$ cat src/rtl/mul_div_unit.sv
// Multi-cycle signed multiply (radix-2 Booth) / divide (restoring) unit.
// One iteration per clock, a sign-fix step, then a one-cycle done pulse.
module mul_div_unit #(
  parameter int WIDTH = 32
) (
  input  logic               clk,
  input  logic               clr,
  input  logic               start,
  input  logic               op,
  input  logic [WIDTH-1:0]   op_a,
  input  logic [WIDTH-1:0]   op_b,
  output logic               busy,
  output logic               done,
  output logic               div_by_zero,
  output logic [2*WIDTH-1:0] z_out
);

  localparam int CW = $clog2(WIDTH + 1);

  typedef enum logic [1:0] {
    IDLE,
    ITER,
    FIX,
    DONE
  } state_t;

  state_t             state_q;
  logic               op_q;
  logic               negA_q;
  logic               negB_q;
  logic               dbzPend_q;
  logic               busy_q;
  logic               done_q;
  logic               divZero_q;
  logic [CW-1:0]      cnt_q;
  logic [WIDTH:0]     hi_q;
  logic [WIDTH-1:0]   lo_q;
  logic [WIDTH-1:0]   m_q;
  logic               qm1_q;
  logic [2*WIDTH-1:0] z_q;

  logic [WIDTH-1:0]   absA;
  logic [WIDTH-1:0]   absB;
  logic [WIDTH:0]     mExt;
  logic [WIDTH:0]     boothSum;
  logic [WIDTH:0]     hiBooth_d;
  logic [WIDTH-1:0]   loBooth_d;
  logic               qm1Booth_d;
  logic [WIDTH:0]     remShift;
  logic [WIDTH:0]     remDiff;
  logic [WIDTH:0]     hiDiv_d;
  logic [WIDTH-1:0]   loDiv_d;
  logic [WIDTH-1:0]   quotFix;
  logic [WIDTH-1:0]   remFix;
  logic [2*WIDTH-1:0] result_d;

  assign absA = op_a[WIDTH-1] ? -op_a : op_a;
  assign absB = op_b[WIDTH-1] ? -op_b : op_b;

  // The Booth high half carries one guard bit so that subtracting a
  // multiplicand of -2^(WIDTH-1) cannot overflow.
  always_comb begin
    mExt     = {m_q[WIDTH-1], m_q};
    boothSum = hi_q;
    case ({lo_q[0], qm1_q})
      2'b01:   boothSum = hi_q + mExt;
      2'b10:   boothSum = hi_q - mExt;
      default: boothSum = hi_q;
    endcase
    hiBooth_d  = {boothSum[WIDTH], boothSum[WIDTH:1]};
    loBooth_d  = {boothSum[0], lo_q[WIDTH-1:1]};
    qm1Booth_d = lo_q[0];
  end

  always_comb begin
    remShift = {hi_q[WIDTH-1:0], lo_q[WIDTH-1]};
    remDiff  = remShift - {1'b0, m_q};
    hiDiv_d  = remShift;
    loDiv_d  = {lo_q[WIDTH-2:0], 1'b0};
    if (!remDiff[WIDTH]) begin
      hiDiv_d = remDiff;
      loDiv_d = {lo_q[WIDTH-2:0], 1'b1};
    end
  end

  always_comb begin
    quotFix  = (negA_q ^ negB_q) ? -lo_q : lo_q;
    remFix   = negA_q ? -hi_q[WIDTH-1:0] : hi_q[WIDTH-1:0];
    result_d = {hi_q[WIDTH-1:0], lo_q};
    if (dbzPend_q)
      result_d = {lo_q, {WIDTH{1'b1}}};
    else if (op_q)
      result_d = {remFix, quotFix};
  end

  always_ff @(posedge clk or negedge clr) begin
    if (!clr) begin
      state_q   <= IDLE;
      op_q      <= 1'b0;
      negA_q    <= 1'b0;
      negB_q    <= 1'b0;
      dbzPend_q <= 1'b0;
      busy_q    <= 1'b0;
      done_q    <= 1'b0;
      divZero_q <= 1'b0;
      cnt_q     <= '0;
      hi_q      <= '0;
      lo_q      <= '0;
      m_q       <= '0;
      qm1_q     <= 1'b0;
      z_q       <= '0;
    end else begin
      case (state_q)
        IDLE: begin
          if (start) begin
            op_q      <= op;
            negA_q    <= op_a[WIDTH-1];
            negB_q    <= op_b[WIDTH-1];
            divZero_q <= 1'b0;
            busy_q    <= 1'b1;
            cnt_q     <= '0;
            hi_q      <= '0;
            qm1_q     <= 1'b0;
            dbzPend_q <= 1'b0;
            if (op) begin
              m_q <= absB;
              if (op_b == '0) begin
                // Keep the raw dividend; it is reported as the high half.
                lo_q      <= op_a;
                dbzPend_q <= 1'b1;
                state_q   <= FIX;
              end else begin
                lo_q    <= absA;
                state_q <= ITER;
              end
            end else begin
              m_q     <= op_a;
              lo_q    <= op_b;
              state_q <= ITER;
            end
          end
        end
        ITER: begin
          if (op_q) begin
            hi_q <= hiDiv_d;
            lo_q <= loDiv_d;
          end else begin
            hi_q  <= hiBooth_d;
            lo_q  <= loBooth_d;
            qm1_q <= qm1Booth_d;
          end
          cnt_q <= cnt_q + 1'b1;
          if (cnt_q == CW'(WIDTH - 1))
            state_q <= FIX;
        end
        FIX: begin
          z_q       <= result_d;
          divZero_q <= dbzPend_q;
          busy_q    <= 1'b0;
          done_q    <= 1'b1;
          state_q   <= DONE;
        end
        DONE: begin
          done_q  <= 1'b0;
          state_q <= IDLE;
        end
        default: state_q <= IDLE;
      endcase
    end
  end

  assign busy        = busy_q;
  assign done        = done_q;
  assign div_by_zero = divZero_q;
  assign z_out       = z_q;

endmodule

$ cat config.mk
export PLATFORM = asap7
export DESIGN_NAME = mul_div_unit
export DESIGN_NICKNAME = d
export VERILOG_FILES = /design/src/rtl/mul_div_unit.sv
export SDC_FILE = /design/constraint.sdc
export NUM_CORES = 1
export LEC_CHECK = 0
export BUFFER_PORTS_ARGS = -buffer_cell BUFx4_ASAP7_75t_R
export CORE_UTILIZATION = 57
export CORNER = WC
export CTS_BUF_LIST = BUFx4_ASAP7_75t_R BUFx8_ASAP7_75t_R
export DETAILED_ROUTE_END_ITERATION = 7
export GPL_ROUTABILITY_DRIVEN = 0
export HOLD_SLACK_MARGIN = 2.0
export PLACE_DENSITY = 0.89
export SLEW_MARGIN = 15
export SYNTH_ARGS = -nofsm -noshare
export SYNTH_HDL_FRONTEND = slang
export SYNTH_SLANG_ARGS = --single-unit
$ cat constraint.sdc
# times in ps, capacitances in fF
create_clock -name clk -period 950 [get_ports clk]
set_input_delay 190 -clock clk [delete_from_list [all_inputs] [get_ports clk]]
set_output_delay 190 -clock clk [all_outputs]
set_load 2 [all_outputs]
==> results.md, run 1 <==
* CP cell instances: AND4x1 > AND4x1 > AOI211x1 > OAI21x1 > AND3x1 > AO21x1 > AND4x1 > NOR2x1 > AND4x1 > OR5x1 > XNOR2x2 > AO21x1
* Synth Flop Type: DFFASRHQNx1
* Largest net degree at the start of global routing at 67
* Post-synth top cells: XNOR2x2 (241), AO21x1 (199), DFFASRHQNx1 (177)
* R2R cell count at 12
* DRC viols at 0
* Crit path max fanout at 10
* Max H-tree Level at 4
* Crit start category: flip-flop
* Worst-Skew Late Latency at 98 ps
* Global-route wire length before repair at 11400 µm
* Count leader, synth: XNOR2x2
* Maximum clock path buffer count at 2
* Die width at 24.12 µm
* Tcrit/Tclk final at 96.87%
* Clock skew at 7.233 ps
* Critical Path AT at 989 ps
* Antenna cells at 0
* Setup slack, reg-to-reg at 30 ps
* F_max at 1.087 GHz
* Slowest-stage cell, CP: AND4x1
* Post-layout min period at 920.3 ps
* Cts bufs inserted at 17
* Library cells used by synthesis at 44
* Internal power at 0.001243 W
* ANT nets after route at 0
* Pwr/cell area at 7393 mW/mm²
* CP Buf/Inv Count at 0
* # port buffers at 134
* Remaining Overflow, GRT at 0
* Drt pass-1 iters at 4
* Max Cap Violations at 0
* Worst path top cell family by delay: simple AND/OR/NAND/NOR gates
* Hpwl dp at 5796 µm
* Combinational share of power at 75.9%
* Final Max Tran Viols at 0
* Nets at 2532
* Pleak at 3178 nW
* Yosys Warn Count at 1
* Clock power share at 6.0%
* Flop pwr share at 18.2%
* DP Worst Slack at 1.639 ps
* Final WS setup at 29.71 ps
* Top post-synthesis cells by area: DFFASRHQNx1 (24%), XNOR2x2 (14%), AO21x1 (6.2%)
* 1st-iter DRT viols at 725
* Worst hold stages at 1
* Final setup fails at 0
* Switching Fraction at 44.96%
* CTS tree: done
* # IOs at 135
* Share of Yosys cell area claimed by the top area cell type at 24.06%
* Psw at 0.001018 W
* Slew headroom at 21.23%
* Post-CTS Resized at 0
* Area grow syn2layout at 9.860%
* Kind of critical path: flip-flop to flip-flop
* Status: finished, final reports clean
* CTS Sinks at 177
* Root Driver: BUFx8
* Worst-Margin Slew at 252.1 ps
* Vias in the first global route at 20570
* Post-CTS setup buffers at 0
* Seq/Total Area, Yosys at 24.06%
* Die height at 24.12 µm
* Avg Inst Size Synth at 0.1267 µm²
* Worst stage delay on the critical path at 122 ps
* Most used cell, CP: AND4x1
* CP Data Required Time at 1019 ps
* Synthesized area at 278.9 µm²
* Fraction of layout cells with a size suffix above 1 at 41.69%
* Die ar. at 581.7 µm²
* HP Class: flip-flop to flip-flop
* Average wire per standard cell at 2.874 µm
* Via count at 23460
* Initial core utilization at 57.74%
* Hold-fix buffers, CTS at 0
* Worst-path clk slew at 32 ps
* Share of flip-flops with an asynchronous set or reset at 100.0%
* Setup TNS at 0 ps
* Total track usage at 15.27%
* Total Wirelength at 7574 µm
* Stages on the worst setup path at 12
* FP Rows at 81
* Vias per cell at 8.901
* RSZ-0062 raised after global routing: no
* Dominant cell type by area after synthesis: DFFASRHQNx1
* #FFs+latches synth at 177
* Worst IR Drop VDD at 3.931 mV
* Placeable Area at 483.0 µm²
* Critical Path End Type: flip-flop
* Final Hold Vio Count at 0
* Synth Instances at 2201
-- cells by family after synthesis --
kind of cell	count (synthesis)	synth area share [%]
buffers and inverters	340	7.131
AO/OA/AOI/OAI	690	28.62
other	1	0.01568
flip-flops	177	24.06
AND/OR/NAND/NOR	686	22.84
adder cells (fa/ha/maj)	41	2.034
XOR/XNOR	266	15.31
-- final cells by class --
class                           instances  area [µm²]
Tie cell                              177       7.742
Fill cell                            2243       176.6
Clock inverter                         14       2.683
Tap cell                              162       4.724
Sequential cell                       177       67.10
Inverter                              171       7.494
Clock buffer                           18       3.149
Multi-Input combinational cell       1683       191.9
Timing Repair Buffer                  233       21.62
-- metal layers --
layer / GRT usage, % / wire length, µm / vias up
M1: - / - / 8149
M2: 34.27 / 2207 / 12610
M3: 31.70 / 3787 / 2468
M4: 5.459 / 1365 / 222
M5: 3.102 / 213 / 2
M6: 0 / 0 / 0
M7: 0 / 0 / -
-- placed cells by master, fill, tap and decap left out, types with 41 or more instances in the layout --
cell / Yosys / final
AND2x2: 130 / 130
AND3x1: 98 / 98
AO21x1: 199 / 198
AO221x1: 41 / 41
AOI21x1: 58 / 58
BUFx2: 165 / 86
BUFx4: 0 / 133
DFFASRHQNx1: 177 / 177
INVx1: 171 / 170
NAND2x1: 100 / 100
NOR2x1: 74 / 74
OA211x2: 96 / 96
OA21x2: 110 / 110
OAI21x1: 47 / 47
OR2x2: 78 / 78
OR3x1: 91 / 91
TIEHIx1: 1 / 177
XNOR2x2: 241 / 241
-- final timing paths --
path | startpoint | endpoint
worst max-delay path | m_q[0]$_DFFE_PN0P_ | hi_q[25]$_DFFE_PN0P_
worst min-delay path | z_out[25]$_DFFE_PN0P_ | z_out[25]$_DFFE_PN0P_
worst max register to register | m_q[0]$_DFFE_PN0P_ | hi_q[25]$_DFFE_PN0P_
worst min register to register | z_out[25]$_DFFE_PN0P_ | z_out[25]$_DFFE_PN0P_
max in group asynchronous | clr | lo_q[22]$_DFFE_PN0P_
min in group asynchronous | clr | lo_q[7]$_DFFE_PN0P_
-- power groups by stage --
| stage | clock network [W] | logic [W] | registers, W |
|---|---|---|---|
| after detailed placement | 0 | 0.00169 | 0.000410 |
| after global routing | 0.000140 | 0.00177 | 0.000415 |
| after floorplan | 0 | 0.00151 | 0.000348 |
| after global placement | 0 | 0.00166 | 0.000407 |
| after CTS | 0.000134 | 0.00169 | 0.000406 |
| final | 0.000135 | 0.00172 | 0.000411 |
-- registers in the layout, summed over array words and instances, names as in the netlist --
register,flops
z_out,64
hi_q,33
lo_q,32
m_q,32
cnt_q,6
state_q,2
busy,1
dbzPend_q,1
div_by_zero,1
done,1
negA_q,1
negB_q,1
op_q,1
qm1_q,1
-- per-stage QoR --
stage	cells	cell area (µm²)	total power [W]	utilization [%]	hold slack [ps]
detailed placement	2601	300.2	0.002098	62.14	83.40
global placement	2601	300.2	0.002067	62.14	83.33
finish	2635	306.4	0.002265	63.43	83.02
floorplan	2377	286.7	0.001853	-	79.04
CTS	2633	306.0	0.002234	63.35	83.27
global route	2635	306.4	0.002325	63.43	86.63
Note: power is estimated with default switching activity, not from simulation.
==> run 2, diff against run 1 <==
==> constraint.sdc (replaced) <==
# times in ps, capacitances in fF
create_clock -name clk -period 840 [get_ports clk]
set_input_delay 168 -clock clk [delete_from_list [all_inputs] [get_ports clk]]
set_output_delay 168 -clock clk [all_outputs]
set_load 2 [all_outputs]
==> run 2 against run 1 <==
Effect of this change: the flow now finishes with violations (negative setup slack); critical path type unchanged; fmax increased by 6.5%; largest cell class unchanged; sequential power rose by 6.3%; clock power up 12%; wire length rose by 1.9%; worst setup slack got worse by 54 ps; sequential share of layout area is 0.82 points lower; cell area rose by 3.9%; global-route usage rose by 0.23 points; clock-buffer cell count is 1 lower; non-clock buffer count grew 133; flip-flop and latch count is the same; critical endpoint is now hi_q[29]$_DFFE_PN0P_; register-to-register slack lost 54 ps.
==> results.md, run 2 (same netlist as run 1, synthesis figures left out) <==
* Global-route wire length before repair at 11540 µm (was 11400 µm)
* Cts bufs inserted at 17 (unchanged)
* Placed cells at 2702 (was 2601)
* Worst IR Drop VDD at 4.709 mV (was 3.931 mV)
* Clock skew at 8.704 ps (was 7.233 ps)
* Non-filler cells, final at 2768 (was 2635)
* Average wire per standard cell at 2.788 µm (was 2.874 µm)
* Most used cell, CP: AO21x1 (was AND4x1)
* Total Power at 0.002685 W (was 0.002265 W)
* Total track usage at 15.50% (was 15.27%)
* Worst-Margin Slew at 247.4 ps (was 252.1 ps)
* RSZ-0062 raised after global routing: yes (was no)
* Root Driver: BUFx8 (unchanged)
* # IOs at 135 (unchanged)
* Pleak at 3404 nW (was 3178 nW)
* # fillers at 2113 (was 2243)
* Hold Slack at 82.84 ps (was 83.02 ps)
* Fraction of layout cells with a size suffix above 1 at 45.40% (was 41.69%)
* Max H-tree Level at 4 (unchanged)
* Failing checks: negative setup slack
* Hold-fix buffers, CTS at 0 (unchanged)
* Total Wirelength at 7716 µm (was 7574 µm)
* # port buffers at 134 (unchanged)
* Die height at 24.12 µm (unchanged)
* M3 global-route usage at 31.65% (was 31.70%)
* Most common cell after layout, fill and taps aside: XNOR2x2 (unchanged)
* Maximum clock path buffer count at 2 (unchanged)
* Antenna cells at 0 (unchanged)
* Largest net degree at the start of global routing at 77 (was 67)
* Post-layout min period at 864.5 ps (was 920.3 ps)
* FP Rows at 81 (unchanged)
* Setup slack, reg-to-reg at -24 ps (was 30 ps)
* Largest register FFs at 64 (unchanged)
* DRC viols at 0 (unchanged)
* CP cell instances: INVx1 > AND2x2 > FAx1 > INVx1 > FAx1 > MAJx2 > AO21x1 > AND4x1 > OA211x2 > AO21x1 > AOI211x1 > OA211x2 > OR5x1 > AOI21x1 > AO21x1 > AO31x2 (was AND4x1 > AND4x1 > AOI211x1 > OAI21x1 > AND3x1 > AO21x1 > AND4x1 > NOR2x1 > AND4x1 > OR5x1 > XNOR2x2 > AO21x1)
* Final Hold Vio Count at 0 (unchanged)
* Nets at 2665 (was 2532)
* Commonest cells after routing, fill and taps aside: XNOR2x2 (241), AO21x1 (194), BUFx2 (192) (was XNOR2x2 (241), AO21x1 (198), DFFASRHQNx1 (177), TIEHIx1 (177), INVx1 (170))
* HP Class: flip-flop to flip-flop (unchanged)
* Global Route M2 Usage at 35.03% (was 34.27%)
* CP Data Required Time at 908 ps (was 1019 ps)
* Drt pass-1 iters at 4 (unchanged)
* Vias in the first global route at 21030 (was 20570)
* Die width at 24.12 µm (unchanged)
* Area grow syn2layout at 14.12% (was 9.860%)
* Placeable Area at 483.0 µm² (unchanged)
* Hpwl dp at 5934 µm (was 5796 µm)
* Final instance area at 318.3 µm² (was 306.4 µm²)
* Final setup fails at 13 (was 0)
* M4 Usage GRT at 5.439% (was 5.459%)
* Global route hottest layer: M2 (unchanged)
* Crit path max fanout at 5 (was 10)
* CTS Sinks at 177 (unchanged)
* Final WS setup at -24.49 ps (was 29.71 ps)
* Max Cap Violations at 0 (unchanged)
* Crit start category: flip-flop (unchanged)
* Die ar. at 581.7 µm² (unchanged)
* Status: finished with violations (was finished, final reports clean)
* Vias per cell at 8.727 (was 8.901)
* CTS tree: done (unchanged)
* Setup TNS at -130.4 ps (was 0 ps)
* Worst stage delay on the critical path at 112 ps (was 122 ps)
* Via count at 24160 (was 23460)
* Initial core utilization at 57.74% (unchanged)
* Critical Path End Type: flip-flop (unchanged)
* Slowest-stage cell, CP: DFFASRHQNx1 (was AND4x1)
* Worst-path clk slew at 30 ps (was 32 ps)
* Kind of critical path: flip-flop to flip-flop (unchanged)
* Worst-Skew Late Latency at 101 ps (was 98 ps)
* Slew headroom at 22.69% (was 21.23%)
* Placed cell area at 308.3 µm² (was 300.2 µm²)
* Critical Path AT at 932 ps (was 989 ps)
* Tcrit/Tclk final at 102.9% (was 96.87%)
* F_max at 1.157 GHz (was 1.087 GHz)
* Final Max Tran Viols at 0 (unchanged)
* 1st-iter DRT viols at 849 (was 725)
* Pwr/cell area at 8435 mW/mm² (was 7393 mW/mm²)
* ANT nets after route at 0 (unchanged)
* Remaining Overflow, GRT at 0 (unchanged)
## run 2: repair_timing
action,CTS,global route
hold endpoints to repair,0,0
setup buffers,9,23
gates resized for setup,11,29
setup endpoints to repair,17,37
pin swaps,11,23
## run 2: worst paths after layout
| path | startpoint | end | depth (start not counted) |
|---|---|---|---|
| worst min register to register | z_out[30]$_DFFE_PN0P_ | z_out[30]$_DFFE_PN0P_ | 1 |
| max in group asynchronous | clr | z_out[43]$_DFFE_PN0P_ | 2 |
| min in group asynchronous | clr | cnt_q[2]$_DFFE_PN0P_ | 1 |
| worst max-delay path | m_q[0]$_DFFE_PN0P_ | hi_q[29]$_DFFE_PN0P_ | 16 |
| worst max register to register | m_q[0]$_DFFE_PN0P_ | hi_q[29]$_DFFE_PN0P_ | 16 |
| worst min-delay path | z_out[30]$_DFFE_PN0P_ | z_out[30]$_DFFE_PN0P_ | 1 |
## run 2: where the power goes
part	leakage [nW]	internal, W	total, W	switching [W]
logic	2890	0.00111	0.00210	0.000986
clock network	85.7	0.0000642	0.000151	0.0000866
registers	429	0.000322	0.000437	0.000115
total	3400	0.00149	0.00268	0.00119
## run 2: through the flow
step,util (%),setup slack (ps)
after global routing,65.89,-33.28
after floorplan,-,-81.29
after detailed placement,63.83,-44.04
after CTS,65.27,-8.253
after global placement,63.83,-36.99
final,65.89,-24.49
## run 2: per-layer routing
metal / routed length [µm] / vias up
M5: 254 / 29
M1: - / 8414
M4: 1458 / 285
M7: 4 / -
M6: 41 / 2
M2: 2175 / 12830
M3: 3783 / 2598
## run 2: critical path: cells and delay by family (launching register included)
kind / cells / cell delay (ps)
compound gates: 8 / 336
simple gates: 3 / 166
fa+ha+maj: 3 / 153
flops: 1 / 112
buf+inv: 2 / 63
## run 2: cell type report
type | instances | area [µm²] | area share [%]
multi-input cells | 1683 | 192.7 | 60.55
flip-flops and latches | 177 | 67.10 | 21.08
well taps | 162 | 4.724 | 1.484
tie cells | 177 | 7.742 | 2.433
clock buffers | 17 | 2.974 | 0.9346
repair buffers | 366 | 32.41 | 10.18
inverters | 171 | 7.509 | 2.359
clock inverters | 15 | 3.106 | 0.9758
==> run 3, diff against run 2 <==
--- a/config.mk
+++ b/config.mk
@@ -6,13 +6,13 @@
 export NUM_CORES = 1
 export LEC_CHECK = 0
 export BUFFER_PORTS_ARGS = -buffer_cell BUFx4_ASAP7_75t_R
-export CORE_UTILIZATION = 57
+export CORE_UTILIZATION = 45
 export CORNER = WC
 export CTS_BUF_LIST = BUFx4_ASAP7_75t_R BUFx8_ASAP7_75t_R
 export DETAILED_ROUTE_END_ITERATION = 7
 export GPL_ROUTABILITY_DRIVEN = 0
 export HOLD_SLACK_MARGIN = 2.0
-export PLACE_DENSITY = 0.89
+export PLACE_DENSITY = 0.75
 export SLEW_MARGIN = 15
 export SYNTH_ARGS = -nofsm -noshare
 export SYNTH_HDL_FRONTEND = slang
==> run 3 against run 2 <==
Effect of this change: the flow still finishes with violations (negative setup slack); clock skew is essentially flat; worst setup slack gained 15 ps; register-to-register slack improved by 15 ps; total power is 0.63% lower; first-iteration DRC count shrank 17%; cell area is 0.39% lower; hold slack lost 7.4 ps; global-route usage fell by 2.8 points; largest cell class unchanged; die area rose by 24%; critical path depth is the same; flip-flop and latch count stayed put; sequential power hardly changed.
==> results.md, run 3 (same netlist as run 1, synthesis figures left out) <==
* Die ar. at 723.3 µm² (was 581.7 µm²)
* Worst-Skew Late Latency at 101 ps (about the same)
* Global-route wire length before repair at 11710 µm (was 11540 µm)
* Final WS setup at -9.786 ps (was -24.49 ps)
* Worst IR Drop VDD at 2.646 mV (was 4.709 mV)
* Hpwl dp at 6167 µm (was 5934 µm)
* Commonest cells after routing, fill and taps aside: XNOR2x2 (241), AO21x1 (196), DFFASRHQNx1 (177), TIEHIx1 (177), BUFx2 (173) (was XNOR2x2 (241), AO21x1 (194), BUFx2 (192))
* Hold Slack at 75.44 ps (was 82.84 ps)
* Wire length on M4 at 1230 µm (was 1458 µm)
* CP Buf/Inv Count at 2 (unchanged)
* CP Data Required Time at 908 ps (about the same)
* M3 global-route usage at 26.01% (was 31.65%)
* Final Max Tran Viols at 0 (unchanged)
* Post-layout min period at 849.8 ps (was 864.5 ps)
* Nets at 2645 (was 2665)
* Remaining Overflow, GRT at 0 (unchanged)
* Crit path max fanout at 4 (was 5)
* Maximum clock path buffer count at 2 (unchanged)
* Area grow syn2layout at 13.67% (was 14.12%)
* Die width at 26.89 µm (was 24.12 µm)
* HP Class: input port to async pin (was flip-flop to flip-flop)
* ANT nets after route at 0 (unchanged)
* FP Rows at 91 (was 81)
* Slew headroom at 20.58% (was 22.69%)
* Global route hottest layer: M2 (unchanged)
* Worst-Margin Slew at 254.1 ps (was 247.4 ps)
* CP cell instances: INVx1 > AND2x2 > FAx1 > INVx1 > FAx1 > MAJx2 > AO21x1 > AND4x1 > OA211x2 > AO21x1 > AOI211x1 > OA211x2 > OR5x1 > AOI21x1 > AO21x1 > AO31x2 (unchanged)
* Vias per cell at 8.612 (was 8.727)
* Multi-input logic area at 192.7 µm² (about the same)
* Global Route M2 Usage at 29.22% (was 35.03%)
* Cts bufs inserted at 17 (unchanged)
* Final Hold Vio Count at 0 (unchanged)
* Average wire per standard cell at 2.852 µm (was 2.788 µm)
* Failing checks: negative setup slack (unchanged)
* Largest net degree at the start of global routing at 78 (was 77)
* Routed length on M2 at 2594 µm (was 2175 µm)
* DRC viols at 0 (unchanged)
* Critical Path AT at 917 ps (was 932 ps)
* Pwr/cell area at 8415 mW/mm² (was 8435 mW/mm²)
* Clock skew at 8.750 ps (was 8.704 ps)
* Most common cell after layout, fill and taps aside: XNOR2x2 (unchanged)
* Vias in the first global route at 20780 (was 21030)
* 1st-iter DRT viols at 706 (was 849)
* CTS Sinks at 177 (unchanged)
* Max Cap Violations at 0 (unchanged)
* CTS tree: done (unchanged)
* Total Wirelength at 7894 µm (was 7716 µm)
* RSZ-0062 raised after global routing: yes (unchanged)
* Die height at 26.89 µm (was 24.12 µm)
* Most used cell, CP: AO21x1 (unchanged)
* Kind of critical path: flip-flop to flip-flop (unchanged)
* Tcrit/Tclk final at 101.2% (was 102.9%)
* Status: finished with violations (unchanged)
* M4 Usage GRT at 4.301% (was 5.439%)
* Final setup fails at 2 (was 13)
* Final instance area at 317.0 µm² (was 318.3 µm²)
* FF+latch area at 67.10 µm² (unchanged)
* Crit start category: flip-flop (unchanged)
* Root Driver: BUFx8 (unchanged)
* Worst-path clk slew at 29 ps (was 30 ps)
* Max H-tree Level at 4 (unchanged)
* Placeable Area at 610.3 µm² (was 483.0 µm²)
* Drt pass-1 iters at 5 (was 4)
* Initial core utilization at 45.70% (was 57.74%)
* Total track usage at 12.71% (was 15.50%)
* Total Power at 0.002668 W (was 0.002685 W)
* Worst path top cell family by delay: compound AO/OA/AOI/OAI gates (unchanged)
* Final core occ at 51.94% (was 65.89%)
* M3 Routed Length at 3883 µm (was 3783 µm)
* Slowest-stage cell, CP: DFFASRHQNx1 (unchanged)
* Via count at 23840 (was 24160)
* Pleak at 3383 nW (was 3404 nW)
* Fraction of layout cells with a size suffix above 1 at 44.97% (was 45.40%)
* # IOs at 135 (unchanged)
* Worst stage delay on the critical path at 102 ps (was 112 ps)
* # port buffers at 134 (unchanged)
* Critical Path End Type: flip-flop (unchanged)
* Largest register FFs at 64 (unchanged)
* # fillers at 3024 (was 2113)
* Placed cell area at 309.2 µm² (was 308.3 µm²)
* Antenna cells at 0 (unchanged)
* F_max at 1.177 GHz (was 1.157 GHz)
## run 3: cell types whose count changed in the layout (fill, tap and decap cells not counted), moves of 2 or more
| cell | previous run | this run |
|---|---|---|
| BUFx6f | 14 | 18 |
| INVx6 | 0 | 2 |
| INVx1 | 169 | 167 |
| BUFx3 | 21 | 16 |
| AND3x2 | 1 | 3 |
| BUFx2 | 192 | 173 |
| INVx2 | 2 | 6 |
| AO21x1 | 194 | 196 |
| AND4x2 | 5 | 3 |
| AO21x2 | 5 | 3 |
| AND4x1 | 30 | 32 |
| AND3x1 | 97 | 95 |
## run 3: timing repair
action	in CTS	in global routing
hold buffers	0	0
pin swaps	2	15
setup buffers	4	12
endpoints found under the hold margin	0	0
cloned	0	2
resized for setup	8	25
setup endpoints to repair	14	18
## run 3: final cells by class
class | instances | share of cell area (%)
clock inverter | 14 | 0.7819
multi-input combinational | 1683 | 60.79
tap | 182 | 1.674
clock buffer | 18 | 0.9704
sequential | 177 | 21.17
timing repair buffer | 346 | 9.796
inverter | 171 | 2.378
tie | 177 | 2.442
## run 3: final timing paths
| path | from | to | slack (ps) | cells after the start |
|---|---|---|---|---|
| worst max register to register | m_q[0]$_DFFE_PN0P_ | hi_q[29]$_DFFE_PN0P_ | -10 | 16 |
| max in group asynchronous | clr | lo_q[29]$_DFFE_PN0P_ | 524 | 2 |
| worst min-delay path | clr | lo_q[10]$_DFFE_PN0P_ | 75 | 1 |
| min in group clk | z_out[27]$_DFFE_PN0P_ | z_out[27]$_DFFE_PN0P_ | 83 | 1 |
| worst max-delay path | m_q[0]$_DFFE_PN0P_ | hi_q[29]$_DFFE_PN0P_ | -10 | 16 |
| worst min register to register | z_out[27]$_DFFE_PN0P_ | z_out[27]$_DFFE_PN0P_ | 83 | 1 |
## run 3: worst register-to-register path: cells and delay by family, from the launching register on
| family | cells | stage delay (ps) |
|---|---|---|
| simple gates | 3 | 168 |
| compound gates | 8 | 335 |
| flops | 1 | 102 |
| fa+ha+maj | 3 | 151 |
| buf+inv | 2 | 62 |
## run 3: stage by stage
step	setup slack (ps)	setup TNS, ps	std cells
after floorplan	-81.29	-1035	2377
after global placement	-57.32	-765.4	2719
after detailed placement	-61.17	-1052	2719
after CTS	-1.135	-1.135	2755
after global routing	-24.35	-75.23	2768
final	-9.786	-11.14	2768
## run 3: power breakdown
group / internal, W / switching (W)
combinational: 0.00110 / 0.000982
clock: 0.0000643 / 0.0000832
sequential: 0.000322 / 0.000113
total: 0.00149 / 0.00118
## run 3: routing by layer
metal / part of all wire [%] / up-vias
M7: 0 / -
M2: 33 / 13130
M4: 16 / 204
M3: 49 / 2128
M5: 2.3 / 4
M1: - / 8372
M6: 0.013 / 2
